**src/rtl/writeback_arbiter.sv**
```systemverilog
// +----------------------------------------------------------------------------+
// | writeback_arbiter: merges ALU (FIFO-buffered) and LSU results onto the    |
// | register-file write port. Optional macro: WB_ALU_BYPASS_EN.               |
// | Revision: 1.0                                                              |
// +----------------------------------------------------------------------------+
`default_nettype none

module writeback_arbiter #(
  parameter int ADDR_WIDTH = 5,
  parameter int DATA_WIDTH = 32,
  parameter int FIFO_DEPTH = 2,
  localparam int NUM_WORDS = 2 ** ADDR_WIDTH
) (
  input  logic                  clk_i,
  input  logic                  rst_i,
  input  logic                  alu_valid_i,
  output logic                  alu_ready_o,
  input  logic [ADDR_WIDTH-1:0] alu_waddr_i,
  input  logic [DATA_WIDTH-1:0] alu_wdata_i,
  input  logic                  lsu_valid_i,
  output logic                  lsu_ready_o,
  input  logic [ADDR_WIDTH-1:0] lsu_waddr_i,
  input  logic [DATA_WIDTH-1:0] lsu_wdata_i,
  output logic [ADDR_WIDTH-1:0] waddr_a_o,
  output logic [DATA_WIDTH-1:0] wdata_a_o,
  output logic                  we_a_o,
  output logic [NUM_WORDS-1:0]  pending_o
);

  localparam int PTR_W = (FIFO_DEPTH > 1) ? $clog2(FIFO_DEPTH) : 1;
  localparam int CNT_W = $clog2(FIFO_DEPTH + 1);
  localparam logic [CNT_W-1:0] C_DEPTH   = CNT_W'(FIFO_DEPTH);
  localparam logic [PTR_W-1:0] C_PTR_MAX = PTR_W'(FIFO_DEPTH - 1);

  logic [ADDR_WIDTH-1:0] waddr_mem_q [FIFO_DEPTH];
  logic [ADDR_WIDTH-1:0] waddr_mem_d [FIFO_DEPTH];
  logic [DATA_WIDTH-1:0] wdata_mem_q [FIFO_DEPTH];
  logic [DATA_WIDTH-1:0] wdata_mem_d [FIFO_DEPTH];
  logic [FIFO_DEPTH-1:0] valid_q, valid_d;
  logic [PTR_W-1:0]      rd_ptr_q, rd_ptr_d, wr_ptr_q, wr_ptr_d;
  logic [CNT_W-1:0]      count_q, count_d;
  logic [ADDR_WIDTH-1:0] waddr_q, waddr_d;
  logic [DATA_WIDTH-1:0] wdata_q, wdata_d;
  logic                  we_q, we_d;

  logic fifo_full, fifo_empty;
  logic sel_lsu, sel_fifo, sel_byp, enq, deq;
  logic [ADDR_WIDTH-1:0] sel_addr;
  logic [DATA_WIDTH-1:0] sel_data;

  function automatic logic [PTR_W-1:0] ptr_inc(input logic [PTR_W-1:0] p);
    return (p == C_PTR_MAX) ? '0 : p + 1'b1;
  endfunction

  assign fifo_full   = (count_q == C_DEPTH);
  assign fifo_empty  = (count_q == '0);
  assign alu_ready_o = !fifo_full;
  assign lsu_ready_o = !fifo_full;

`ifdef WB_ALU_BYPASS_EN
  assign sel_byp = fifo_empty && !lsu_valid_i && alu_valid_i;
`else
  assign sel_byp = 1'b0;
`endif

  // A full FIFO wins over the LSU so the ALU stream can never be starved.
  assign sel_lsu  = !fifo_full && lsu_valid_i;
  assign sel_fifo = fifo_full || (!lsu_valid_i && !fifo_empty);
  assign enq      = alu_valid_i && alu_ready_o && !sel_byp;
  assign deq      = sel_fifo;

  always_comb begin
    sel_addr = alu_waddr_i;
    sel_data = alu_wdata_i;
    if (sel_lsu) begin
      sel_addr = lsu_waddr_i;
      sel_data = lsu_wdata_i;
    end else if (sel_fifo) begin
      sel_addr = waddr_mem_q[rd_ptr_q];
      sel_data = wdata_mem_q[rd_ptr_q];
    end
  end

  always_comb begin
    waddr_mem_d = waddr_mem_q;
    wdata_mem_d = wdata_mem_q;
    valid_d     = valid_q;
    rd_ptr_d    = rd_ptr_q;
    wr_ptr_d    = wr_ptr_q;
    count_d     = count_q;
    waddr_d     = waddr_q;
    wdata_d     = wdata_q;
    we_d        = 1'b0;

    if (deq) begin
      valid_d[rd_ptr_q] = 1'b0;
      rd_ptr_d          = ptr_inc(rd_ptr_q);
    end
    if (enq) begin
      waddr_mem_d[wr_ptr_q] = alu_waddr_i;
      wdata_mem_d[wr_ptr_q] = alu_wdata_i;
      valid_d[wr_ptr_q]     = 1'b1;
      wr_ptr_d              = ptr_inc(wr_ptr_q);
    end
    if (enq && !deq) begin
      count_d = count_q + 1'b1;
    end else if (!enq && deq) begin
      count_d = count_q - 1'b1;
    end

    if (sel_lsu || sel_fifo || sel_byp) begin
      waddr_d = sel_addr;
      wdata_d = sel_data;
      we_d    = |sel_addr;
    end
  end

  always_ff @(posedge clk_i) begin
    if (rst_i) begin
      for (int i = 0; i < FIFO_DEPTH; i++) begin
        waddr_mem_q[i] <= '0;
        wdata_mem_q[i] <= '0;
      end
      valid_q  <= '0;
      rd_ptr_q <= '0;
      wr_ptr_q <= '0;
      count_q  <= '0;
      waddr_q  <= '0;
      wdata_q  <= '0;
      we_q     <= 1'b0;
    end else begin
      waddr_mem_q <= waddr_mem_d;
      wdata_mem_q <= wdata_mem_d;
      valid_q     <= valid_d;
      rd_ptr_q    <= rd_ptr_d;
      wr_ptr_q    <= wr_ptr_d;
      count_q     <= count_d;
      waddr_q     <= waddr_d;
      wdata_q     <= wdata_d;
      we_q        <= we_d;
    end
  end

  always_comb begin
    pending_o = '0;
    for (int i = 0; i < FIFO_DEPTH; i++) begin
      if (valid_q[i]) begin
        pending_o[waddr_mem_q[i]] = 1'b1;
      end
    end
    pending_o[0] = 1'b0;
  end

  assign waddr_a_o = waddr_q;
  assign wdata_a_o = wdata_q;
  assign we_a_o    = we_q;

endmodule

`default_nettype wire

```
**config.mk**
```make
export PLATFORM = ihp-sg13g2
export DESIGN_NAME = writeback_arbiter
export DESIGN_NICKNAME = d
export VERILOG_FILES = /design/src/rtl/writeback_arbiter.sv
export SDC_FILE = /design/constraint.sdc
export NUM_CORES = 1
export LEC_CHECK = 0
export ABC_AREA = 1
export BUFFER_PORTS_ARGS = -buffer_cell sg13g2_buf_2
export CAP_MARGIN = 20
export CORE_UTILIZATION = 59
export CTS_CLUSTER_DIAMETER = 200
export CTS_CLUSTER_SIZE = 5
export DETAILED_ROUTE_END_ITERATION = 16
export PLACE_DENSITY_LB_ADDON = 0.05
export SLEW_MARGIN = 20
export SYNTH_ARGS = -nofsm -noshare
export SYNTH_HDL_FRONTEND = slang
export SYNTH_SLANG_ARGS = --single-unit
```
**constraint.sdc**
```tcl
create_clock -name clk_i -period 2.2 [get_ports clk_i]
set_clock_uncertainty 0.05 [all_clocks]
set_input_delay 0.44 -clock clk_i [delete_from_list [all_inputs] [get_ports clk_i]]
set_output_delay 0.44 -clock clk_i [all_outputs]
set_load 0.02 [all_outputs]
```
=== After elaboration in Yosys (flattened, before gate mapping) ===
Cells that the tools add are included.

* Register bits after elaboration: 118
* Output and inout port bits: 72
* Logic and storage cells: 87

* Muxes and demuxes: 32
* Reductions and logical operators: 21
* Order comparisons: 11
* Equal/unequal tests: 1
* Bitwise operators: 7
* Add/subtract/negate cells: 4

{| class="wikitable"
|+ Operators with widths
! cell !! count
|-
| $mux 32 || 8
|-
| $bwmux 64 || 1
|-
| $demux 32 s1 || 1
|-
| $or 32x32->32 || 1
|-
| $mux 5 || 6
|-
| $lt 5x6->1 const B || 2
|-
| $bwmux 10 || 1
|-
| $demux 1 s5 || 2
|-
| $ge 5x1->1 const B || 2
|-
| $logic_and 1x1->1 || 10
|-
| $mux 2 || 4
|-
| $mux 1 || 6
|-
| $demux 5 s1 || 1
|-
| $logic_not 1->1 || 5
|-
| $reduce_or 5->1 || 1
|-
| $ge 2x2->1 const B || 2
|-
| $lt 1x2->1 const B || 2
|-
| $not 1->2 || 2
|-
| $add 1x1->1 const B || 2
|-
| $add 2x1->2 const B || 1
|-
| $and 2x2->2 || 1
|-
| $demux 1 s1 || 2
|-
| $eq 2x2->1 const B || 1
|-
| $ge 1x1->1 const B || 2
|-
| 9 further kinds || 10
|}

=== Longest topological paths before layout ===
Gate-level depths: netlist of run 1.

* Depth in word-level cells: 9
* Mapped depth: 11
* Depth with buffers taken out: 11

=== Worst setup path after synthesis of run 1 ===
Ideal clock, no wire load.

* Kind: input to register
* Start: input port lsu_valid_i
* End: register we_q (netlist: we_a_o)
* Cell stages on the path: 11
* Data required time: 2030 ps
* Setup slack: 924 ps
* Buffers on the path: 1
* Arrival: 1106 ps
* Cells stage by stage: buf_8 -> nand2_2 -> nand2_2 -> nor2_2 -> inv_4 -> nor2_1 -> nor2_1 -> nor2b_2 -> nor2_1 -> nor2b_1 -> nor2b_1

* Word-level cells in the longest chain between the ends: 6
* Elaborated cells between the ends (all ways): 10
* Those cells by class: 2 x mux; 1 x bitwise; 7 x reduce/logical

{| class="wikitable"
|+ Ends and longest elaborated chain
! element !! RTL line !! source
|-
| from (decl) || 20 || <nowiki>input logic lsu_valid_i,</nowiki>
|-
| $logic_not 1->1 || 68 || <nowiki>assign sel_fifo = fifo_full || (!lsu_valid_i && !fifo_empty);</nowiki>
|-
| $logic_and 1x1->1 || 68 ||
|-
| $logic_or 1x1->1 || 68 ||
|-
| $mux 5 or $logic_or 1x1->1 (tied branches) || 78, 111 ||
|-
| $mux 5 or $not 1->1 (tied branches) || -- ||
|-
| $reduce_or 5->1 or $reduce_or 2->1 (tied branches) || -- ||
|-
| to (signal assigned) || 140 || <nowiki>we_q <= we_d;</nowiki>
|-
| to (decl) || 44 || <nowiki>logic we_q, we_d;</nowiki>
|}

Several ways; a longest one is shown, not always the timed one.
A chain may end at the register's enable or synchronous reset.

=== Worst setup path in the final report of run 1 ===
* Start: register waddr_mem_q[5] (netlist name)
* End: output port pending_o[31]

* Word-level cells in the longest chain between the ends: 7
* Elaborated cells between the ends (all ways): 8
* Those cells by class: 2 x order compare; 4 x mux; 1 x bitwise; 1 x reduce/logical

{| class="wikitable"
|+ Ends and longest elaborated chain
! element !! RTL line !! source
|-
| from (decl) || 35 || <nowiki>logic [ADDR_WIDTH-1:0] waddr_mem_q [FIFO_DEPTH];</nowiki>
|-
| from (signal assigned) || 132 || <nowiki>waddr_mem_q <= waddr_mem_d;</nowiki>
|-
| $lt 5x6->1 (not written as such) or $ge 5x1->1 (tied branches) || 148 || <nowiki>pending_o[waddr_mem_q[i]] = 1'b1;</nowiki>
|-
| $logic_and 1x1->1 (not written as such) || 148 ||
|-
| $mux 1 (not written as such) || 148 ||
|-
| $demux 1 s5 (*) || 148 ||
|-
| $mux 32 (*) || 147 || <nowiki>if (valid_q[i]) begin</nowiki>
|-
| $or 32x32->32 (no source line) || -- ||
|-
| $mux 32 (*) || 147 ||
|-
| to (decl) || 27 || <nowiki>output logic [NUM_WORDS-1:0] pending_o</nowiki>
|}

Every way passes the cells marked *; elsewhere a longest branch is shown, timed or not.

==> results of run 1 <==
==> worst max path at each step <==
stage / startpoint / slack, ns / to
2_1_floorplan: lsu_valid_i / 0.92 / we_a_o
3_3_place_gp: lsu_valid_i / 0.51 / wdata_a_o[15]
3_5_place_dp: lsu_valid_i / 0.42 / wdata_a_o[16]
4_1_cts: waddr_mem_q[6] / 0.21 / pending_o[31]
5_1_grt: waddr_mem_q[6] / 0.04 / pending_o[14]
6_report: waddr_mem_q[5] / 0.20 / pending_o[31]
==> flip-flops by register name (all words and copies together), names as in the netlist <==
signal and flops:
count_q 2, waddr_mem_q 10, rd_ptr_q 1, wr_ptr_q 1, we_a_o 1, wdata_a_o 32, waddr_a_o 5, wdata_mem_q 64
valid_q 2
==> metal layers <==
metal	routed length [microns]	vias up
Metal1	-	3013
Metal2	13380	2651
Metal3	10090	219
Metal4	1279	2
Metal5	12	-
==> cells in the final DEF (no fill, tap or decap) <==
cell type  Yosys  final
inv_4          1      1
tielo          1      1
dfrbpq_1     118    118
a21oi_1      116    116
nand2b_1       6      6
nor4_1         1      1
nand3_1       20     20
buf_4          6     33
nor2_1        43     43
inv_2          2      2
buf_2         19    152
nand2_2        4      4
o21ai_1      117    117
nor2_2         3      3
a221oi_1      32     32
nand4_1        3      3
nand2_1       73     73
nor3_1        14     14
inv_1         85     95
tiehi          1    118
buf_8          3     16
nor2b_2        2      2
buf_1         28     64
nor2b_1        2      2
==> worst reg2reg max path, delay by kind of cell (launching register included) <==
| family | cells | stage delay (ns) |
|---|---|---|
| AOI/OAI and AO/OA | 2 | 0.22 |
| buffers and inverters | 3 | 0.47 |
| DFF | 1 | 0.20 |
| and+or+nand+nor | 2 | 0.43 |
==> power by group through the flow <==
stage | combinational (mW) | sequential, mW | clock (mW)
final | 0.474 | 3.14 | 1.75
after detailed placement | 0.463 | 3.17 | 0
after CTS | 0.468 | 3.14 | 1.75
after global placement | 0.448 | 3.16 | 0
after floorplan | 0.271 | 3.18 | 0
after global routing | 0.529 | 3.15 | 1.87
==> layout make-up <==
cell class | instances | area [sq um] | share of cell area, %
timing repair buffer | 216 | 1843 | 13.33
multi-input combinational | 436 | 3946 | 28.53
inverter | 88 | 488.1 | 3.528
tie | 119 | 863.7 | 6.243
clock buffer | 49 | 856.4 | 6.191
clock inverter | 10 | 54.43 | 0.3935
sequential | 118 | 5781 | 41.79
==> cell families (layout without fill, tap and decap cells) <==
family                 count (synthesis)  in the layout  share of synthesized area (%)
AO/OA/AOI/OAI                        265            265                          23.95
other                                  2            119                         0.1349
AND/OR/NAND/NOR                      171            171                          12.71
buffers and inverters                144            363                          9.491
flip-flops                           118            118                          53.71
==> out/results.tsv, run 1 <==
stage	metric	value	unit
final_layout	num_antenna_cells	0	
floorplanning	die_h	170.1	microns
sta	finalHoldViolCount	0	
logic_synthesis	netlist_top_cells_area	dfrbpq_1 54%, o21ai_1 9.9%, a21oi_1 9.8%, nand2_1 4.9%, a221oi_1 4.3%	
clock_network	h-tree-depth	5	
logic_synthesis	ys_seq_area_share	53.71	%
placed_design	io_buffer_count	148	
setup_path	crit_buf_inv	2	
setup_path	path_max_fanout	8	
pwr	irDropWorstVdd	16380	uV
pwr	leakagePower	330.1	nW
detailed_routing	wl_per_cell	23.90	microns
setup_path	crit_required	1.71	ns
logic_synthesis	ys_types	24	
global_route	grt_busiest_layer	Metal2	
final_layout	stdcell_area	13830	sq um
final_layout	area_growth_syn_to_layout	28.52	%
logic_synthesis	syn-instance-count	700	
setup_path	slowest_delay	0.44	ns
setup_path	crit_chain	inv_1, nor3_1, nand2_1, o21ai_1, buf_2	
sta	rsz0062_at_grt	false	
detailed_routing	drtAntennaViolNets	0	
clock_network	cts_tree	built	
floorplanning	core	17780	sq um
run	cap_violations	0	
sta	setup_viol_count_final	0	
detailed_routing	drtIter0Drc	462	
clock_network	cts_resized	0	
setup_path	critPathSlowestCell	nor3_1	
detailed_routing	wl	24.76	mm
setup_path	r2r_slack	0.71	ns
setup_path	worstSetupStartpointType	flop	
global_route	use_metal4	0.2681	%
detailed_routing	drc	0	
final_layout	fin_cells	1036	
clock_network	clkTransAtPathRegs	0.04	ns
placed_design	pre_cts_ws	0.4188	ns
sta	clock.fmax	500.2	MHz
clock_network	hold_buffers	0	
logic_synthesis	syn_area_per_cell	15.38	sq um
sta	fanout_violations	1	
setup_path	cp_top_family	simple AND/OR/NAND/NOR gates	
hold_path	hold_start	rst_i	
final_layout	fill_cells	783	
detailed_routing	vias_per_cell	5.681	
global_route	grt_overflow	0	
sta	timing.final.ws_setup	0.2008	ns
global_route	grt_max_degree	17	
setup_path	worstReg2RegEnd	wdata_a_o[16]	
clock_network	clockBufferDepth	3	
setup_path	crit_arrival	1.51	ns
logic_synthesis	yosysTopAreaCellShare	53.71	%
logic_synthesis	netlist.top_cell.by_area	dfrbpq_1	
sta	relSlewSlack	78.96	%
setup_path	r2r_cells	7	
setup_path	path_depth	5	
global_route	antenna_found_initial	0	
global_route	grtUsageTotal	11.58	%
outcome	status	finished, violations left	
sta	worst_pin_slew	0.5275	ns
clock_network	cts_setup_buffers	0	
pwr	pwr-share-comb	8.8	%
global_route	grt_util_metal2	31.09	%
floorplanning	die_area	28920	sq um
setup_path	crit_path_end_kind	output port	
sta	whs	0.1532	ns
placed_design	dp_cells	977	
hold_path	hp-class	input port to flop	
logic_synthesis	ys_ff_latch	118	
final_layout	fin_util	77.80	%
floorplanning	io-pin-count	150	
hold_path	hold_depth	2	
pwr	power.density	388.0	nW/um^2
pwr	clock_power_share	32.7	%
floorplanning	num_rows	35	
sta	fin_tns_setup	0	ns
logic_synthesis	yosys_warnings	1	
global_route	grt_pass1_wl	38.82	mm
placed_design	placed_cell_area	12920	sq um
logic_synthesis	synth.most_common_cell	dfrbpq_1	
sta	slew_viol_final	0	
detailed_routing	num_vias	5885	
clock_network	clkSinkCount	118	
logic_synthesis	ys.flop_type	dfrbpq_1	
placed_design	routabilityCongestion	0.5115	
pwr	switchingPower	1.026	mW
final_layout	nNetsFinal	1106	
pwr	seq_power_share	58.5	%
sta	fin_crit_sh	90.87	%
clock_network	cts_inserted_buffers	49	
floorplanning	dieWidth	170.1	microns
setup_path	critical_path_class	flop to output port	
clock_network	clock_tree.root_cell	buf_4	
hold_path	holdPathEnd	wdata_a_o[11]	
outcome	violations	max-fanout violations	
clock_network	clk_latency	0.42	ns
floorplanning	start_util	60.53	%
logic_synthesis	synthesis.area	10760	sq um
placed_design	dp_hpwl	19.49	mm
global_route	use_metal3	16.62	%
setup_path	regToRegStartpoint	count_q[1]	
pwr	finalPower	5.367	mW
detailed_routing	firstDrtPassIters	5	
logic_synthesis	synth.top_cells.by_count	118 x dfrbpq_1, 117 x o21ai_1, 116 x a21oi_1	
global_route	grt_pass1_vias	5914	
final_layout	drive_gt1_share	20.56	%
sta	fin_crit	1.999	ns
floorplanning	tap_cells	0	
pwr	internal-power	4.341	mW
pwr	netSwitchingFraction	19.11	%
Power figures use the tool's default switching activity.
==> run 2, diff against run 1 <==
--- a/config.mk
+++ b/config.mk
@@ -8,10 +8,11 @@
 export ABC_AREA = 1
 export BUFFER_PORTS_ARGS = -buffer_cell sg13g2_buf_2
 export CAP_MARGIN = 20
-export CORE_UTILIZATION = 59
+export CORE_UTILIZATION = 35
 export CTS_CLUSTER_DIAMETER = 200
 export CTS_CLUSTER_SIZE = 5
 export DETAILED_ROUTE_END_ITERATION = 16
+export GPL_TIMING_DRIVEN = 0
 export PLACE_DENSITY_LB_ADDON = 0.05
 export SLEW_MARGIN = 20
 export SYNTH_ARGS = -nofsm -noshare
==> run 2 against run 1 <==
- the run still ends with max-fanout violations unresolved
- sequential power about the same
- first-iteration DRC count down 39%
- via count down 1.7%
- largest cell class unchanged
- largest power group unchanged
- highest routed layer unchanged
==> out/results.tsv, run 2 (synthesized netlist as in run 1, its figures left out) <==
stage	metric	value	unit	change
detailed_routing	drtAntennaViolNets	0		unchanged
detailed_routing	drc	0		unchanged
floorplanning	start_util	35.43	%	was 60.53%
clock_network	h-tree-depth	5		unchanged
final_layout	largest_reg_flops	64		unchanged
setup_path	worstReg2RegEnd	waddr_mem_q[8]		was wdata_a_o[16]
sta	slew_viol_final	0		unchanged
global_route	grt_pass1_vias	6183		was 5914
setup_path	worstSetupStartpointType	flop		unchanged
sta	rsz0062_at_grt	false		unchanged
clock_network	clkSinkCount	118		unchanged
placed_design	routabilityCongestion	0.5501		was 0.5115
clock_network	cts_resized	0		unchanged
pwr	leakagePower	1042	nW	was 330.1 nW
final_layout	fin_util	48.74	%	was 77.80%
clock_network	cts_tree	built		unchanged
placed_design	dp_hpwl	23.37	mm	was 19.49 mm
setup_path	path_max_fanout	8		unchanged
hold_path	hp-class	flop to flop		was input port to flop
global_route	grtUsageTotal	9.110	%	was 11.58%
clock_network	cts_inserted_buffers	49		unchanged
clock_network	clock_tree.root_cell	buf_8		was buf_4
sta	fin_tns_setup	0	ns	unchanged
final_layout	multiInputGateArea	3946	sq um	unchanged
detailed_routing	vias_per_cell	5.432		was 5.681
sta	fin_crit_sh	90.59	%	was 90.87%
setup_path	regToRegStartpoint	count_q[1]		unchanged
floorplanning	tap_cells	0		unchanged
setup_path	r2r_slack	0.55	ns	was 0.71 ns
final_layout	layout_commonest_cell	buf_2		unchanged
sta	fin_crit	1.993	ns	was 1.999 ns
pwr	power.density	453.3	nW/um^2	was 388.0 nW/um^2
detailed_routing	wl_metal2	15.14	mm	was 13.38 mm
clock_network	cts_setup_buffers	0		unchanged
global_route	antenna_found_initial	0		unchanged
detailed_routing	firstDrtPassIters	4		was 5
final_layout	nNetsFinal	1135		was 1106
floorplanning	dieWidth	210.4	microns	was 170.1 microns
final_layout	area_growth_syn_to_layout	37.58	%	was 28.52%
sta	relSlewSlack	76.12	%	was 78.96%
placed_design	io_buffer_count	146		was 148
floorplanning	core	30380	sq um	was 17780 sq um
sta	clock.fmax	501.7	MHz	was 500.2 MHz
setup_path	critPathSlowestCell	nor3_1		unchanged
pwr	irDropWorstVdd	3992	uV	was 16380 uV
run	cap_violations	0		unchanged
setup_path	crit_required	1.71	ns	about the same
outcome	violations	max-fanout violations		unchanged
floorplanning	die_h	210.4	microns	was 170.1 microns
global_route	grt_pass1_wl	44.97	mm	was 38.82 mm
final_layout	num_antenna_cells	0		unchanged
setup_path	crit_arrival	1.50	ns	was 1.51 ns
clock_network	clkTransAtPathRegs	0.03	ns	was 0.04 ns
final_layout	fill_cells	1898		was 783
detailed_routing	metal3_wirelength	13.99	mm	was 10.09 mm
clock_network	clk_latency	0.36	ns	was 0.42 ns
global_route	grt_overflow	0		unchanged
final_layout	top_register	wdata_mem_q		unchanged
outcome	status	finished, violations left		unchanged
global_route	grt_max_degree	17		unchanged
sta	setup_viol_count_final	0		unchanged
detailed_routing	num_vias	5785		was 5885
final_layout	final_cell_mix	165 x buf_2, 118 x dfrbpq_1, 118 x tiehi		was 152 x buf_2, 118 x dfrbpq_1, 118 x tiehi
setup_path	crit_chain	inv_1, nor3_1, nand2_1, o21ai_1, buf_2		unchanged
setup_path	critical_path_class	flop to output port		unchanged
floorplanning	die_area	44250	sq um	was 28920 sq um
detailed_routing	drtIter0Drc	283		was 462
detailed_routing	wl_per_cell	28.04	microns	was 23.90 microns
final_layout	drive_gt1_share	22.07	%	was 20.56%
clock_network	hold_buffers	0		unchanged
setup_path	r2r_cells	11		was 7
floorplanning	io-pin-count	150		unchanged
sta	finalHoldViolCount	0		unchanged
detailed_routing	wl_metal4	706	microns	was 1.279 mm
setup_path	startpoint	waddr_mem_q[5]		unchanged
clock_network	clockBufferDepth	3		unchanged
detailed_routing	wl	29.86	mm	was 24.76 mm
setup_path	critPathCapture	pending_o[1]		was pending_o[31]
setup_path	slowest_delay	0.49	ns	was 0.44 ns
sta	worst_pin_slew	0.5988	ns	was 0.5275 ns
floorplanning	num_rows	46		was 35
sta	fanout_violations	1		unchanged
setup_path	crit_path_end_kind	output port		unchanged
final_layout	regArea	5781	sq um	unchanged
==> run 2: per-layer routing <==
layer | GRT usage [%] | share of wire (%) | vias up
Metal5 | 0 | 0.084 | -
Metal1 | - | - | 3074
Metal2 | 21.73 | 51 | 2629
Metal4 | 0.01001 | 2.4 | 2
Metal3 | 15.35 | 47 | 80
==> run 2: stage by stage <==
stage	hold slack [ns]	setup WS [ns]	cells	power (mW)	instance area (sq um)
5_1_grt	0.2188	0.01576	1065	6.928	14810
2_1_floorplan	0.2160	0.9242	817	3.447	11610
6_report	0.2350	0.2070	1065	6.713	14810
4_1_cts	0.2195	0.1907	1065	6.742	14810
3_5_place_dp	0.2294	0.2445	1006	3.688	13250
3_3_place_gp	0.2262	0.5837	963	3.661	12940
==> run 2: cell type report <==
type | count | area share (%)
Timing Repair Buffer | 189 | 11.05
Inverter | 88 | 3.296
Tie cell | 119 | 5.833
Buffer | 56 | 3.603
Multi-Input combinational cell | 436 | 26.65
Clock buffer | 49 | 10.16
Clock inverter | 10 | 0.3676
Sequential cell | 118 | 39.04
==> run 2: how the worst min path moves through the flow <==
stage	from	to	slack, ns	cells after the start
2_1_floorplan	wdata_mem_q[0]	wdata_mem_q[0]	0.22	2
5_1_grt	alu_wdata_i[23]	wdata_mem_q[23]	0.22	3
3_5_place_dp	wdata_mem_q[49]	wdata_mem_q[49]	0.23	2
4_1_cts	alu_wdata_i[15]	wdata_mem_q[47]	0.22	3
3_3_place_gp	wdata_mem_q[35]	wdata_mem_q[35]	0.23	2
6_report	wdata_mem_q[27]	wdata_mem_q[27]	0.24	2
==> run 2: critical path, delay by kind of cell, from the launching register on <==
family / cells / cell delay (ns)
AOI/OAI and AO/OA: 1 / 0.09
and+or+nand+nor: 2 / 0.62
DFF: 1 / 0.22
buffers and inverters: 2 / 0.22
==> run 2: power by group <==
part / internal, mW / switching (mW)
clock network: 2.16 / 0.882
logic: 0.184 / 0.344
registers: 3.09 / 0.0425
==> run 3, diff against run 2 <==
--- a/config.mk
+++ b/config.mk
@@ -8,6 +8,8 @@
 export ABC_AREA = 1
 export BUFFER_PORTS_ARGS = -buffer_cell sg13g2_buf_2
 export CAP_MARGIN = 20
+export CELL_PAD_IN_SITES_DETAIL_PLACEMENT = 1
+export CELL_PAD_IN_SITES_GLOBAL_PLACEMENT = 1
 export CORE_UTILIZATION = 35
 export CTS_CLUSTER_DIAMETER = 200
 export CTS_CLUSTER_SIZE = 5
==> run 3 against run 2 <==
- the flow still finishes with violations (max-fanout violations)
- critical path depth stayed put
- highest routed layer is now Metal4
- routed wire length rose by 8.7%
- utilization is the same
- critical endpoint is now pending_o[18]
- count of clock-buffer cells in the layout is the same
- sequential power is essentially flat
- critical path type unchanged
- combinational power is 3% higher
- register-to-register slack got worse by 0.04 ns
- via count up 1.2%
- largest cell class unchanged
- cell count unchanged
- global-route usage rose by 0.75 points
- non-clock buffer count is the same
- cell area did not move
==> out/results.tsv, run 3 (synthesized netlist as in run 1, its figures left out) <==
stage	metric	value	unit	change
clock_network	clkTransAtPathRegs	0.02	ns	was 0.03 ns
detailed_routing	drtIter0Drc	247		was 283
global_route	grtUsageTotal	9.857	%	was 9.110%
floorplanning	core	30380	sq um	unchanged
detailed_routing	num_vias	5854		was 5785
clock_network	clkSinkCount	118		unchanged
setup_path	crit_chain	inv_1, nor3_1, nand2_1, o21ai_1, buf_2		unchanged
pwr	switchingPower	1.278	mW	was 1.269 mW
run	cap_violations	0		unchanged
placed_design	dp_hpwl	25.57	mm	was 23.37 mm
setup_path	worstSetupStartpointType	flop		unchanged
setup_path	crit_arrival	1.51	ns	was 1.50 ns
detailed_routing	drtAntennaViolNets	0		unchanged
global_route	antenna_found_initial	0		unchanged
final_layout	multiInputGateArea	3946	sq um	unchanged
sta	fin_crit	1.997	ns	was 1.993 ns
placed_design	io_buffer_count	146		unchanged
pwr	irDropWorstVdd	18280	uV	was 3992 uV
final_layout	drive_gt1_share	22.07	%	unchanged
final_layout	nNetsFinal	1135		unchanged
final_layout	fill_cells	2188		was 1898
setup_path	slowest_delay	0.49	ns	about the same
pwr	netSwitchingFraction	19.01	%	was 18.91%
final_layout	top_register	wdata_mem_q		unchanged
sta	slew_viol_final	0		unchanged
final_layout	area_growth_syn_to_layout	37.58	%	unchanged
setup_path	crit_path_end_kind	output port		unchanged
detailed_routing	wl_metal2	17.72	mm	was 15.14 mm
detailed_routing	routed.top_layer	Metal4		was Metal5
pwr	finalPower	6.723	mW	was 6.713 mW
sta	rsz0062_at_grt	false		unchanged
clock_network	hold_buffers	0		unchanged
clock_network	cts_inserted_buffers	49		unchanged
clock_network	cts_setup_buffers	0		unchanged
detailed_routing	drc	0		unchanged
setup_path	path_max_fanout	8		unchanged
final_layout	largest_reg_flops	64		unchanged
final_layout	num_antenna_cells	0		unchanged
detailed_routing	metal3_wirelength	14.27	mm	was 13.99 mm
detailed_routing	wl_per_cell	30.48	microns	was 28.04 microns
clock_network	clock_tree.root_cell	buf_8		unchanged
final_layout	final_cell_mix	165 x buf_2, 118 x dfrbpq_1, 118 x tiehi		unchanged
pwr	leakagePower	955.9	nW	was 1042 nW
pwr	internal-power	5.444	mW	was 5.442 mW
floorplanning	tap_cells	0		unchanged
floorplanning	die_area	44250	sq um	unchanged
detailed_routing	wl	32.47	mm	was 29.86 mm
outcome	violations	max-fanout violations		unchanged
clock_network	clk_latency	0.37	ns	was 0.36 ns
setup_path	critical_path_class	flop to output port		unchanged
hold_path	hp-class	input port to flop		was flop to flop
floorplanning	dieWidth	210.4	microns	unchanged
clock_network	cts_resized	0		unchanged
floorplanning	die_h	210.4	microns	unchanged
global_route	grt_overflow	0		unchanged
clock_network	clockBufferDepth	3		unchanged
floorplanning	io-pin-count	150		unchanged
outcome	status	finished, violations left		unchanged
global_route	grt_pass1_wl	48.57	mm	was 44.97 mm
clock_network	h-tree-depth	5		unchanged
sta	relSlewSlack	76.19	%	was 76.12%
pwr	power.density	454.0	nW/um^2	was 453.3 nW/um^2
floorplanning	start_util	35.43	%	unchanged
pwr	pwr-share-comb	8.1	%	was 7.9%
final_layout	layout_commonest_cell	buf_2		unchanged
sta	fanout_violations	1		unchanged
detailed_routing	wl_metal4	477	microns	was 706 microns
sta	setup_viol_count_final	0		unchanged
global_route	grt_max_degree	17		unchanged
sta	worst_pin_slew	0.5970	ns	was 0.5988 ns
setup_path	crit_required	1.71	ns	about the same
sta	fin_tns_setup	0	ns	unchanged
detailed_routing	firstDrtPassIters	4		unchanged
setup_path	critPathSlowestCell	nor3_1		unchanged
clock_network	cts_tree	built		unchanged
floorplanning	num_rows	46		unchanged
final_layout	regArea	5781	sq um	unchanged
pwr	seq_power_share	46.7	%	about the same
sta	fin_crit_sh	90.79	%	was 90.59%
global_route	grt_pass1_vias	6452		was 6183
detailed_routing	vias_per_cell	5.497		was 5.432
sta	clock.fmax	500.6	MHz	was 501.7 MHz
pwr	clock_power_share	45.2	%	was 45.4%
sta	finalHoldViolCount	0		unchanged
placed_design	routabilityCongestion	0.5433		was 0.5501
-- run 3: cell counts in the layout (fill, tap and decap cells not counted) --
No cell type changed its count.
-- run 3: final timing paths --
| kind | from | end | cells after the start | slack, ns |
|---|---|---|---|---|
| worst max register to register | count_q[1] | waddr_mem_q[8] | 11 | 0.51 |
| worst min-delay path | lsu_valid_i | count_q[1] | 3 | 0.23 |
| worst max-delay path | waddr_mem_q[6] | pending_o[18] | 5 | 0.20 |
| worst min register to register | wdata_mem_q[1] | wdata_mem_q[1] | 2 | 0.23 |
-- run 3: power by group through the flow --
stage	clock network [mW]	logic (mW)	registers (mW)
after detailed placement	0	0.545	3.16
after floorplan	0	0.271	3.18
after global routing	3.18	0.608	3.15
after global placement	0	0.502	3.16
after CTS	3.06	0.546	3.14
final	3.04	0.545	3.14
-- run 3: per-layer routing --
layer | track usage, % | up-vias
Metal5 | 0 | -
Metal4 | 0.1701 | 0
Metal3 | 15.29 | 72
Metal2 | 25.05 | 2699
Metal1 | - | 3083
-- run 3: critical path: cells and delay by family, from the launching register on --
family,cells,cell delay [ns]
and+or+nand+nor,2,0.64
buffers and inverters,2,0.22
DFF,1,0.21
AOI/OAI and AO/OA,1,0.08
-- run 3: final cells by class --
cell class                      count  share of cell area (%)
Clock inverter                     10                  0.3676
Clock buffer                       49                   10.16
Inverter                           88                   3.296
Buffer                             56                   3.603
Sequential cell                   118                   39.04
Multi-Input combinational cell    436                   26.65
Timing Repair Buffer              189                   11.05
Tie cell                          119                   5.833
-- run 3: per-stage QoR --
stage,utilization [%],setup slack (ns),area (sq um),cells,hold slack [ns]
floorplan,-,0.9242,11610,817,0.2160
global placement,42.58,0.6350,12940,963,0.2258
detailed placement,43.61,0.2262,13250,1006,0.2283
CTS,48.74,0.2016,14810,1065,0.2078
global route,48.74,0.05464,14810,1065,0.2089
finish,48.74,0.2026,14810,1065,0.2257
